==> config.mk <==
export PLATFORM = ihp-sg13g2
export DESIGN_NAME = gcd_requester
export DESIGN_NICKNAME = d
export VERILOG_FILES = /design/src/rtl/gcd_requester.sv
export SDC_FILE = /design/constraint.sdc
export NUM_CORES = 1
export LEC_CHECK = 0
export BUFFER_PORTS_ARGS = -buffer_cell sg13g2_buf_2
export CORE_AREA = 20 20 149 152
export CTS_CLUSTER_SIZE = 5
export DETAILED_ROUTE_END_ITERATION = 16
export DIE_AREA = 0 0 169 172
export SKIP_LAST_GASP = 1
export SYNTH_ARGS = -nofsm -noshare
export SYNTH_HDL_FRONTEND = slang
export SYNTH_SLANG_ARGS = --single-unit
==> constraint.sdc <==
create_clock -name clk -period 1.7 [get_ports clk]
set_input_delay 0.255 -clock clk [delete_from_list [all_inputs] [get_ports clk]]
set_output_delay 0.255 -clock clk [all_outputs]
set_load 0.02 [all_outputs]
==> src/rtl/gcd_requester.sv <==
// gcd_requester: LFSR-driven initiator for the GCD request/response channel.
// Define GCD_REQ_TIMEOUT_EN to build the per-job WAIT timeout and timeout_err.
module gcd_requester #(
    parameter logic [15:0] SEED    = 16'hACE1,
    parameter int          TIMEOUT = 255
) (
    input  logic        clk,
    input  logic        reset,
    input  logic        start,
    input  logic [7:0]  num_jobs,
    output logic        req_valid,
    output logic [31:0] req_data,
    input  logic        req_ready,
    input  logic        rsp_valid,
    input  logic [15:0] rsp_data,
    output logic        busy,
    output logic        done,
    output logic [7:0]  jobs_done,
    output logic [15:0] last_result,
    output logic [15:0] signature,
    output logic        timeout_err
);

    // state   | meaning
    // S_IDLE  | after reset, waiting for start
    // S_ISSUE | request {a,b} presented until req_ready
    // S_WAIT  | request accepted, waiting for a fresh response
    // S_DONE  | run finished (or timed out), done held
    localparam logic [1:0] S_IDLE  = 2'd0;
    localparam logic [1:0] S_ISSUE = 2'd1;
    localparam logic [1:0] S_WAIT  = 2'd2;
    localparam logic [1:0] S_DONE  = 2'd3;

    localparam logic [15:0] SEED_INIT = (SEED == 16'h0000) ? 16'h0001 : SEED;

    logic [1:0]  state;
    logic [15:0] lfsr;
    logic [15:0] lfsr_1;
    logic [15:0] lfsr_2;
    logic [7:0]  job_count;
    logic        seen_low;
    logic        accept;
    logic        handshake;
    logic        capture;
    logic        last_job;
    logic        expire;

    function automatic logic [15:0] lfsr_step(input logic [15:0] s);
        return {s[14:0], s[15] ^ s[13] ^ s[12] ^ s[10]};
    endfunction

    assign lfsr_1    = lfsr_step(lfsr);
    assign lfsr_2    = lfsr_step(lfsr_1);
    assign accept    = start && ((state == S_IDLE) || (state == S_DONE));
    assign handshake = (state == S_ISSUE) && req_ready;
    // seen_low rejects a response level left over from the previous job
    assign capture   = (state == S_WAIT) && rsp_valid && seen_low;
    assign last_job  = (jobs_done + 8'd1) == job_count;

    assign req_valid = (state == S_ISSUE);
    assign req_data  = req_valid ? {lfsr, lfsr_1} : 32'h0000_0000;
    assign busy      = (state == S_ISSUE) || (state == S_WAIT);
    assign done      = (state == S_DONE);

`ifdef GCD_REQ_TIMEOUT_EN
    localparam int TW = (TIMEOUT < 2) ? 1 : $clog2(TIMEOUT + 1);

    logic [TW-1:0] wait_cnt;
    logic          timeout_q;

    assign expire      = (state == S_WAIT) && !capture && (wait_cnt == TW'(TIMEOUT - 1));
    assign timeout_err = timeout_q;

    always_ff @(posedge clk) begin
        if (reset) begin
            wait_cnt  <= '0;
            timeout_q <= 1'b0;
        end else begin
            if (handshake)
                wait_cnt <= '0;
            else if (state == S_WAIT)
                wait_cnt <= wait_cnt + TW'(1);
            if (accept)
                timeout_q <= 1'b0;
            else if (expire)
                timeout_q <= 1'b1;
        end
    end
`else
    assign expire      = 1'b0;
    assign timeout_err = 1'b0;
`endif

    always_ff @(posedge clk) begin
        if (reset) begin
            state       <= S_IDLE;
            lfsr        <= SEED_INIT;
            job_count   <= 8'd0;
            jobs_done   <= 8'd0;
            last_result <= 16'h0000;
            signature   <= 16'h0000;
            seen_low    <= 1'b0;
        end else begin
            case (state)
                S_IDLE, S_DONE: begin
                    if (accept) begin
                        job_count <= num_jobs;
                        jobs_done <= 8'd0;
                        signature <= 16'h0000;
                        state     <= (num_jobs == 8'd0) ? S_DONE : S_ISSUE;
                    end
                end
                S_ISSUE: begin
                    if (handshake) begin
                        lfsr     <= lfsr_2;
                        seen_low <= 1'b0;
                        state    <= S_WAIT;
                    end
                end
                S_WAIT: begin
                    if (capture) begin
                        last_result <= rsp_data;
                        signature   <= {signature[14:0], signature[15]} ^ rsp_data;
                        jobs_done   <= jobs_done + 8'd1;
                        state       <= last_job ? S_DONE : S_ISSUE;
                    end else begin
                        if (!rsp_valid)
                            seen_low <= 1'b1;
                        if (expire)
                            state <= S_DONE;
                    end
                end
                default: state <= S_IDLE;
            endcase
        end
    end

endmodule

==> results of run 1 <==
cells by family (layout without fill, tap and decap cells):
| kind of cell | Yosys count | count (layout) | synth area share |
|---|---|---|---|
| simple gates | 189 | 189 | 0.238 |
| buf+inv | 53 | 180 | 0.0657 |
| xor+xnor | 33 | 33 | 0.0735 |
| flops | 67 | 67 | 0.503 |
| other cells | 2 | 68 | 0.00223 |
| compound gates | 81 | 81 | 0.117 |
power by group:
group          switching [mW]  internal (mW)  total, mW
Clock                   0.482          0.731       1.21
Combinational           0.222          0.138      0.360
Sequential             0.0291           2.17       2.20
path summary, 6_finish.rpt:
kind / end / cells past startpoint / slack [ns]
worst max register to register: state[1] / 7 / 0.28
worst min register to register: last_result[11] / 2 / 0.30
worst max-delay path: req_data[2] / 5 / 0.25
worst min-delay path: lfsr[3] / 2 / 0.08
Yosys cell counts, types with 3 or more instances:
| cell | instances |
|---|---|
| sg13g2_a22oi_1 | 5 |
| sg13g2_nand3_1 | 29 |
| sg13g2_nand3b_1 | 3 |
| sg13g2_inv_1 | 10 |
| sg13g2_a21oi_1 | 62 |
| sg13g2_xor2_1 | 20 |
| sg13g2_nor3_1 | 4 |
| sg13g2_nand2_1 | 101 |
| sg13g2_nor2_1 | 14 |
| sg13g2_buf_2 | 8 |
| sg13g2_nor4_1 | 3 |
| sg13g2_o21ai_1 | 10 |
| sg13g2_xnor2_1 | 13 |
| sg13g2_buf_1 | 31 |
| sg13g2_and2_1 | 20 |
| sg13g2_dfrbpq_1 | 67 |
| sg13g2_nor2b_1 | 4 |
final cells by class:
cell class	count	area, µm²	share of cell area
repair buffers	140	1200	0.145
clock inverters	13	70.8	0.00853
tie cells	68	494	0.0595
flip-flops and latches	67	3280	0.396
clock buffers	17	392	0.0472
multi-input cells	303	2800	0.337
inverters	10	54.4	0.00656
sequential cells by signal, indices dropped and copies added, names as in the netlist:
signal,cells
last_result,16
seen_low,1
job_count,8
signature,16
jobs_done,8
lfsr,16
state,2
repair_timing:
| action | CTS | global route |
|---|---|---|
| endpoints found under the hold margin | 0 | 0 |
| endpoints found under the setup margin | 0 | 12 |
| gates resized for setup | 0 | 1 |
per-stage QoR:
stage,setup WS [ns],cell area [µm²],instances,power [mW]
3_3_place_gp,0.336,7830,588,2.57
3_5_place_dp,0.283,7830,588,2.58
2_1_floorplan,0.397,7000,491,2.46
4_1_cts,0.110,8290,618,3.80
5_1_grt,0.123,8300,618,3.91
6_report,0.248,8300,618,3.77
routing by layer:
metal,global-route usage,vias to the layer above,part of all wire
Metal5,0,-,0
Metal4,0,0,0.010
Metal3,0.107,40,0.44
Metal2,0.171,1379,0.55
Metal1,-,1744,-
==> metrics.log, run 1 <==
INFO  metric timing_worst_setup_path_type = reg2out
INFO  metric final-hold-violation-count = 0
INFO  metric failed_checks = fanout limit
INFO  metric post_route_cells_drive_above_1_share = 0.207
INFO  metric synthesis.area_per_instance = 15.3 µm²
INFO  metric grt_antenna_before_repair = 0
INFO  metric startpoint_class_of_the_critical_path = flop
INFO  metric port_buffers = 103
INFO  metric numClockSinks = 67
INFO  metric final_max_slew_viol_count = 0
INFO  metric setup_viol = 0
INFO  metric fin_setup_tns = 0 ns
INFO  metric skew = 0.00550 ns
INFO  metric synthDominantAreaCellType = sg13g2_dfrbpq_1
INFO  metric worst_setup_path_end_kind = output pin
INFO  metric ctsRootBufferMaster = sg13g2_buf_4
INFO  metric drt-metal2-wl = 7870 µm
INFO  metric cts-htree-levels = 4
INFO  metric detailroute.wirelength.metal3 = 6230 µm
INFO  metric arrival = 1.20 ns
INFO  metric net_count_reported_at_finish = 636
INFO  metric worst_path_dominant_cell_family = buffers and inverters
INFO  metric placementRows = 34
INFO  metric rsz_0062_raised_after_global_routing = no
INFO  metric synth-seq-area-share = 0.503
INFO  metric run_status = finished with violations
INFO  metric grt_first_pass_wirelength = 22,000 µm
INFO  metric cp.required = 1.44 ns
INFO  metric period_needed = 1.45 ns
INFO  metric worst_hold_slack = 0.0823 ns
INFO  metric max_clock_freq = 0.688 GHz
INFO  metric routed_wire_length_per_instance = 23.1 µm
INFO  metric netlist_instances = 425
INFO  metric clkLatencyLatePin = 0.33 ns
INFO  metric final_cell_mix = sg13g2_buf_2, sg13g2_nand2_1, sg13g2_dfrbpq_1, sg13g2_tiehi, sg13g2_a21oi_1
INFO  metric grtUsageTotal = 0.0673
INFO  metric path_cells = inv_1 -> nor2_2 -> buf_1 -> and2_1 -> buf_2
INFO  metric gp_congestion = 0.528
INFO  metric drt_pre_antenna_iters = 4
INFO  metric maximum_single_stage_delay_on_the_critical_path = 0.21 ns
INFO  metric vdd_drop_max = 4.23 mV
INFO  metric mostFrequentLayoutCell = sg13g2_buf_2
INFO  metric core = 16,500 µm²
INFO  metric number_of_remaining_drc_errors = 0
INFO  metric netlist_area = 6520 µm²
INFO  metric syn2layout_area_growth = 27.2%
INFO  metric worstHoldPathType = in2reg
INFO  metric detailed_placer_s_ending_hpwl = 11,600 µm
INFO  metric power_leakage = 540 nW
INFO  metric clk_path_buf_depth = 2
INFO  metric yosys_warnings = 1
INFO  metric final_core_utilization = 0.502
INFO  metric initial_utilization = 0.394
INFO  metric crit_fanout = 8
INFO  metric worstHoldStart = reset
INFO  metric power-per-cell-area = 455 nW/µm²
INFO  metric r2r_start = jobs_done[2]
INFO  metric cts_hold_repair.buffers = 0
INFO  metric detailedRoute.firstIterationViolations = 119
INFO  metric final.period_utilization = 0.854
INFO  metric timing.critical_path.buf_inv = 3
INFO  metric antenna_left = 0
INFO  metric dieHeight = 172 µm
INFO  metric tritoncts.num_buffers = 17
INFO  metric post_cts.repair.setup_buffers = 0
INFO  metric clk_pin_slew = 0.03 ns
INFO  metric worstMarginPinSlew = 0.335 ns
INFO  metric die_w = 169 µm
INFO  metric post_drt_via_cell_ratio = 5.12
INFO  metric cts_tree = done
INFO  metric synth.top_cells.by_area = sg13g2_dfrbpq_1, sg13g2_nand2_1, sg13g2_a21oi_1, sg13g2_xor2_1, sg13g2_nand3_1
INFO  metric routed_wl = 14,200 µm
INFO  metric primary_flip_flop_cell_chosen_by_synthesis_mapping = sg13g2_dfrbpq_1
INFO  metric synth_unique_cells = 32
INFO  metric route.metal4.wl = 149 µm
INFO  metric max_cap_viol_count = 0
INFO  metric globalRoute.totalOverflow = 0
INFO  metric grt_max_degree = 17
INFO  metric cell_with_the_largest_stage_delay_on_the_worst_path = sg13g2_dfrbpq_1
INFO  metric timing.critical_path.from = state[0]
INFO  metric postSynthRegisterBits = 67
INFO  metric well_tap_cells = 0
INFO  metric via_count_of_the_first_global_routing_pass = 3,322
INFO  metric slew_headroom = 0.866
INFO  metric floorplan.die_area = 29,100 µm²
INFO  metric fillCellCount = 1,035
INFO  metric antenna_cells_inserted = 0
INFO  metric fanout_violations = 1
INFO  metric route.vias.total = 3,163
INFO  metric yosys.area.top_type_share = 0.503
INFO  metric number_of_i_o_pins = 105
Power figures use the tool's default switching activity.
==> run 2, diff against run 1 <==
--- a/config.mk
+++ b/config.mk
@@ -10,6 +10,7 @@
 export CTS_CLUSTER_SIZE = 5
 export DETAILED_ROUTE_END_ITERATION = 16
 export DIE_AREA = 0 0 169 172
+export RECOVER_POWER = 25
 export SKIP_LAST_GASP = 1
 export SYNTH_ARGS = -nofsm -noshare
 export SYNTH_HDL_FRONTEND = slang
==> metrics.log, run 2 (synthesis results as in run 1) <==
INFO  metric number_of_remaining_drc_errors = 0 (unchanged)
INFO  metric rr_worst_depth = 7 (unchanged)
INFO  metric timing.critical_path.from = state[0]
INFO  metric final_cell_mix = sg13g2_nand2_1, sg13g2_buf_2, sg13g2_buf_1
INFO  metric post_drt_via_cell_ratio = 5.12 (about the same)
INFO  metric worst_setup_path_end_kind = output pin
INFO  metric max_clock_freq = 0.689 GHz (about the same)
INFO  metric setup_viol = 0 (unchanged)
INFO  metric via_count_of_the_first_global_routing_pass = 3,322 (unchanged)
INFO  metric cts_tree = done
INFO  metric cp.required = 1.44 ns (about the same)
INFO  metric final_core_utilization = 0.498 (-0.00373)
INFO  metric net_count_reported_at_finish = 636 (unchanged)
INFO  metric period_needed = 1.45 ns (-0.00101 ns)
INFO  metric die_w = 169 µm (unchanged)
INFO  metric detailed_placer_s_ending_hpwl = 11,600 µm (unchanged)
INFO  metric grtUsageTotal = 0.0673 (unchanged)
INFO  metric port_buffers = 103 (unchanged)
INFO  metric rsz_0062_raised_after_global_routing = no
INFO  metric detailroute.wirelength.metal3 = 6270 µm (+0.63%)
INFO  metric run_status = finished with violations
INFO  metric worstMarginPinSlew = 0.334 ns (-0.000964 ns)
INFO  metric failed_checks = fanout limit
INFO  metric drt-metal2-wl = 7820 µm (-0.62%)
INFO  metric timing.reg2reg.setup_slack = 0.28 ns (about the same)
INFO  metric final-hold-violation-count = 0 (unchanged)
INFO  metric pre_cts_ws = 0.283 ns (unchanged)
INFO  metric routed_wl = 14,200 µm (unchanged)
INFO  metric floorplan.die_area = 29,100 µm² (unchanged)
INFO  metric timing_worst_setup_path_type = reg2out
INFO  metric vdd_drop_max = 4.23 mV (about the same)
INFO  metric startpoint_class_of_the_critical_path = flop
INFO  metric number_of_i_o_pins = 105 (unchanged)
INFO  metric initial_utilization = 0.394 (unchanged)
INFO  metric cts_hold_repair.buffers = 0 (unchanged)
INFO  metric numClockSinks = 67 (unchanged)
INFO  metric r2r_start = jobs_done[2]
INFO  metric power-per-cell-area = 458 nW/µm² (+0.72%)
INFO  metric gp_congestion = 0.528 (unchanged)
INFO  metric clk_pin_slew = 0.03 ns (about the same)
INFO  metric clkLatencyLatePin = 0.33 ns (about the same)
INFO  metric mostFrequentLayoutCell = sg13g2_nand2_1
INFO  metric antenna_left = 0 (unchanged)
INFO  metric final_max_slew_viol_count = 0 (unchanged)
INFO  metric crit_fanout = 8 (unchanged)
INFO  metric route.vias.total = 3,162 (-0.032%)
INFO  metric clk_path_buf_depth = 2 (unchanged)
INFO  metric ctsRootBufferMaster = sg13g2_buf_4
INFO  metric fanout_violations = 1 (unchanged)
INFO  metric placementRows = 34 (unchanged)
INFO  metric well_tap_cells = 0 (unchanged)
INFO  metric globalRoute.totalOverflow = 0 (unchanged)
INFO  metric antenna_cells_inserted = 0 (unchanged)
INFO  metric place.detailed.instances = 588 (unchanged)
INFO  metric grt_first_pass_wirelength = 22,000 µm (unchanged)
INFO  metric worstHoldPathType = in2reg
INFO  metric grt_antenna_before_repair = 0 (unchanged)
INFO  metric core = 16,500 µm² (unchanged)
INFO  metric routed_wire_length_per_instance = 23.1 µm (unchanged)
INFO  metric biggestRegsByFlops = last_result x16, lfsr x16, signature x16
INFO  metric drt_pre_antenna_iters = 4 (unchanged)
INFO  metric syn2layout_area_growth = 26.3%
INFO  metric power_leakage = 540 nW (about the same)
INFO  metric skew = 0.00557 ns (+0.0000767 ns)
INFO  metric cts-htree-levels = 4 (unchanged)
INFO  metric post_route_cells_drive_above_1_share = 0.152 (-0.0550)
INFO  metric worst_setup_path_endpoint = req_data[2]
INFO  metric dieHeight = 172 µm (unchanged)
INFO  metric layout.cells.non_filler = 618 (unchanged)
INFO  metric post-route-worst-setup-slack = 0.249 ns (+0.00101 ns)
INFO  metric grt_max_degree = 17 (unchanged)
INFO  metric max_cap_viol_count = 0 (unchanged)
INFO  metric number_of_stages_on_the_worst_hold_path = 2 (unchanged)
INFO  metric regToRegEndpoint = state[1]
INFO  metric tritoncts.num_buffers = 17 (unchanged)
INFO  metric fillCellCount = 1,044 (+0.87%)
INFO  metric final.period_utilization = 0.854 (about the same)
INFO  metric arrival = 1.20 ns (about the same)
INFO  metric detailedRoute.firstIterationViolations = 140 (+18%)
INFO  metric route.metal4.wl = 158 µm (+6.0%)
INFO  metric slew_headroom = 0.867 (about the same)
INFO  metric fin_setup_tns = 0 ns (unchanged)
[run 2: per-layer routing]
layer / part of all wire / GRT usage
Metal4: 0.011 / 0
Metal3: 0.44 / 0.107
Metal2: 0.55 / 0.171
Metal5: 0 / 0
[run 2: critical path, cell delays in order, from the launching register on]
cell and delay [ns]:
sg13g2_dfrbpq_1 0.21, sg13g2_inv_1 0.08, sg13g2_nor2_2 0.16, sg13g2_buf_1 0.18, sg13g2_and2_1 0.13, sg13g2_buf_2 0.11
[run 2: layout make-up]
class	instances	area, µm²	area share
Timing Repair Buffer	140	1140	0.139
Sequential cell	67	3280	0.399
Clock inverter	13	70.8	0.00859
Inverter	10	54.4	0.00661
Multi-Input combinational cell	303	2800	0.340
Clock buffer	17	392	0.0476
Tie cell	68	494	0.0599
[run 2: worst min-delay path by stage]
stage,startpoint,endpoint,slack [ns]
floorplan,seen_low,seen_low,0.28
global placement,last_result[14],last_result[14],0.29
detailed placement,last_result[15],last_result[15],0.29
CTS,reset,lfsr[3],0.08
global route,reset,lfsr[3],0.07
finish,reset,lfsr[3],0.08
[run 2: through the flow]
stage | hold WS [ns] | total power [mW] | instance area, µm²
after floorplan | 0.281 | 2.46 | 7000
after CTS | 0.0804 | 3.80 | 8290
final | 0.0823 | 3.77 | 8240
after global placement | 0.286 | 2.57 | 7830
after detailed placement | 0.292 | 2.58 | 7830
after global routing | 0.0665 | 3.91 | 8240
[run 2: timing repair]
action	CTS	global route
resized for setup	0	1
endpoints found under the setup margin	0	12
setup buffers	0	0
[run 2: where the power goes]
part	internal (mW)	switching, mW
clock network	0.731	0.481
logic	0.137	0.222
registers	2.17	0.0291
==> run 3, diff against run 2 <==
--- a/config.mk
+++ b/config.mk
@@ -7,6 +7,7 @@
 export LEC_CHECK = 0
 export BUFFER_PORTS_ARGS = -buffer_cell sg13g2_buf_2
 export CORE_AREA = 20 20 149 152
+export CTS_BUF_LIST = sg13g2_buf_4 sg13g2_buf_8 sg13g2_buf_16
 export CTS_CLUSTER_SIZE = 5
 export DETAILED_ROUTE_END_ITERATION = 16
 export DIE_AREA = 0 0 169 172
==> constraint.sdc (replaced) <==
create_clock -name clk -period 1.7 [get_ports clk]
set_input_delay 0.085 -clock clk [delete_from_list [all_inputs] [get_ports clk]]
set_output_delay 0.085 -clock clk [all_outputs]
set_load 0.02 [all_outputs]
==> metrics.log, run 3 (synthesis results as in run 1) <==
INFO  metric well_tap_cells = 0 (unchanged)
INFO  metric power_leakage = 521 nW (-3.6%)
INFO  metric final_max_slew_viol_count = 0 (unchanged)
INFO  metric via_count_of_the_first_global_routing_pass = 3,386 (+1.9%)
INFO  metric pre_cts_ws = 0.343 ns (+0.0602 ns)
INFO  metric max_cap_viol_count = 0 (unchanged)
INFO  metric clkLatencyLatePin = 0.45 ns (+0.12 ns)
INFO  metric antenna_cells_inserted = 0 (unchanged)
INFO  metric drt_pre_antenna_iters = 4 (unchanged)
INFO  metric worstHoldPathType = in2reg
INFO  metric mostFrequentLayoutCell = sg13g2_nand2_1
INFO  metric number_of_i_o_pins = 105 (unchanged)
INFO  metric failed_checks = fanout limit
INFO  metric floorplan.die_area = 29,100 µm² (unchanged)
INFO  metric post_route_cells_drive_above_1_share = 0.147 (-0.00550)
INFO  metric detailed_placer_s_ending_hpwl = 11,400 µm (-2.0%)
INFO  metric cts_tree = done
INFO  metric routed_wl = 14,400 µm (+1.3%)
INFO  metric crit_fanout = 8 (unchanged)
INFO  metric port_buffers = 103 (unchanged)
INFO  metric clk_path_buf_depth = 2 (unchanged)
INFO  metric period_needed = 1.52 ns (+0.0654 ns)
INFO  metric run_status = finished with violations
INFO  metric power-per-cell-area = 512 nW/µm² (+12%)
INFO  metric detailroute.wirelength.metal3 = 6060 µm (-3.3%)
INFO  metric slew_headroom = 0.810 (-0.0569)
INFO  metric fin_setup_tns = 0 ns (unchanged)
INFO  metric final-hold-violation-count = 0 (unchanged)
INFO  metric routed_wire_length_per_instance = 22.3 µm (-3.4%)
INFO  metric globalRoute.totalOverflow = 0 (unchanged)
INFO  metric post_drt_via_cell_ratio = 5.06 (-1.2%)
INFO  metric detailedRoute.firstIterationViolations = 115 (-18%)
INFO  metric biggestRegsByFlops = last_result x16, lfsr x16, signature x16
INFO  metric final_cell_mix = sg13g2_nand2_1, sg13g2_buf_2, sg13g2_buf_1
INFO  metric grt_antenna_before_repair = 0 (unchanged)
INFO  metric dieHeight = 172 µm (unchanged)
INFO  metric max_clock_freq = 0.659 GHz (-4.3%)
INFO  metric grt_first_pass_wirelength = 22,200 µm (+1.0%)
INFO  metric timing_worst_setup_path_type = reg2out
INFO  metric number_of_remaining_drc_errors = 0 (unchanged)
INFO  metric worstMarginPinSlew = 0.477 ns (+0.143 ns)
INFO  metric fanout_violations = 1 (unchanged)
INFO  metric grt_max_degree = 17 (unchanged)
INFO  metric net_count_reported_at_finish = 666 (+4.7%)
INFO  metric route.vias.total = 3,277 (+3.6%)
INFO  metric sequential_cell_area = 3280 µm² (unchanged)
INFO  metric numClockSinks = 67 (unchanged)
INFO  metric top_layer_used = Metal4
INFO  metric core = 16,500 µm² (unchanged)
INFO  metric syn2layout_area_growth = 39.3%
INFO  metric die_w = 169 µm (unchanged)
INFO  metric drt-metal2-wl = 8130 µm (+4.0%)
INFO  metric arrival = 1.43 ns (+0.23 ns)
INFO  metric tritoncts.num_buffers = 17 (unchanged)
INFO  metric startpoint_class_of_the_critical_path = flop
INFO  metric placementRows = 34 (unchanged)
INFO  metric place.detailed.instances = 587 (-0.17%)
INFO  metric final_core_utilization = 0.549 (+0.0514)
INFO  metric multi_input_logic_area = 2800 µm² (unchanged)
INFO  metric post_cts.repair.setup_buffers = 0 (unchanged)
INFO  metric post-route-worst-setup-slack = 0.183 ns (-0.0654 ns)
INFO  metric fillCellCount = 939 (-10%)
INFO  metric design_power_total = 4.66 mW (+23%)
INFO  metric initial_utilization = 0.394 (unchanged)
INFO  metric setup_viol = 0 (unchanged)
INFO  metric cp.required = 1.62 ns (+0.18 ns)
INFO  metric antenna_left = 0 (unchanged)
INFO  metric cts-htree-levels = 4 (unchanged)
INFO  metric final.period_utilization = 0.892 (+0.0385)
INFO  metric clk_pin_slew = 0.03 ns (about the same)
INFO  metric gp_congestion = 0.532 (+0.81%)
INFO  metric skew = 0.00505 ns (-0.000521 ns)
INFO  metric vdd_drop_max = 8.73 mV (+110%)
INFO  metric worst_setup_path_end_kind = output pin
INFO  metric grtUsageTotal = 0.0680 (+0.000622)
INFO  metric ctsRootBufferMaster = sg13g2_buf_4
INFO  metric layout.cells.non_filler = 648 (+4.9%)
INFO  metric route.metal4.wl = 239 µm (+51%)
INFO  metric rsz_0062_raised_after_global_routing = no
-- run 3: path summary, 6_finish.rpt --
| kind | cells after the start | from | end | slack (ns) |
|---|---|---|---|---|
| worst max-delay path | 6 | state[0] | req_data[23] | 0.18 |
| worst min-delay path | 5 | req_ready | lfsr[10] | 0.04 |
| worst max register to register | 6 | state[1] | job_count[6] | 0.25 |
| worst min register to register | 2 | last_result[11] | last_result[11] | 0.30 |
-- run 3: per-layer routing --
layer | vias to the layer above | global-route usage
Metal1 | 1806 | -
Metal3 | 32 | 0.102
Metal4 | 0 | 0
Metal2 | 1439 | 0.181
Metal5 | - | 0
-- run 3: through the flow --
step / hold slack (ns) / cell area [µm²]
2_1_floorplan: 0.191 / 7000
3_3_place_gp: 0.266 / 7830
3_5_place_dp: 0.268 / 7830
4_1_cts: 0.0401 / 9150
5_1_grt: 0.0472 / 9080
6_report: 0.0387 / 9080
-- run 3: cell type report --
cell class              instances  area share
flip-flops and latches         67       0.361
tie cells                      68      0.0543
clock buffers                  17      0.0815
repair buffers                170       0.181
inverters                      10     0.00599
multi-input cells             303       0.308
clock inverters                13     0.00779
-- run 3: timing repair --
action                                  CTS  global route
gates resized for setup                   1             1
endpoints found under the setup margin    3            13
hold buffers                             31             0
pin swaps                                 0             0
endpoints found under the hold margin    51             0
-- run 3: power by group --
group | total, mW | internal [mW] | switching (mW)
Sequential | 2.20 | 2.17 | 0.0302
Combinational | 0.404 | 0.178 | 0.226
Clock | 2.05 | 1.46 | 0.593
Total | 4.66 | 3.81 | 0.850
-- run 3: critical path, stage by stage (launching register included) --
cell             delay (ns)
sg13g2_dfrbpq_1        0.22
sg13g2_buf_1           0.15
sg13g2_inv_1           0.09
sg13g2_nor2_2          0.15
sg13g2_buf_2           0.16
sg13g2_and2_1          0.11
sg13g2_buf_2           0.11
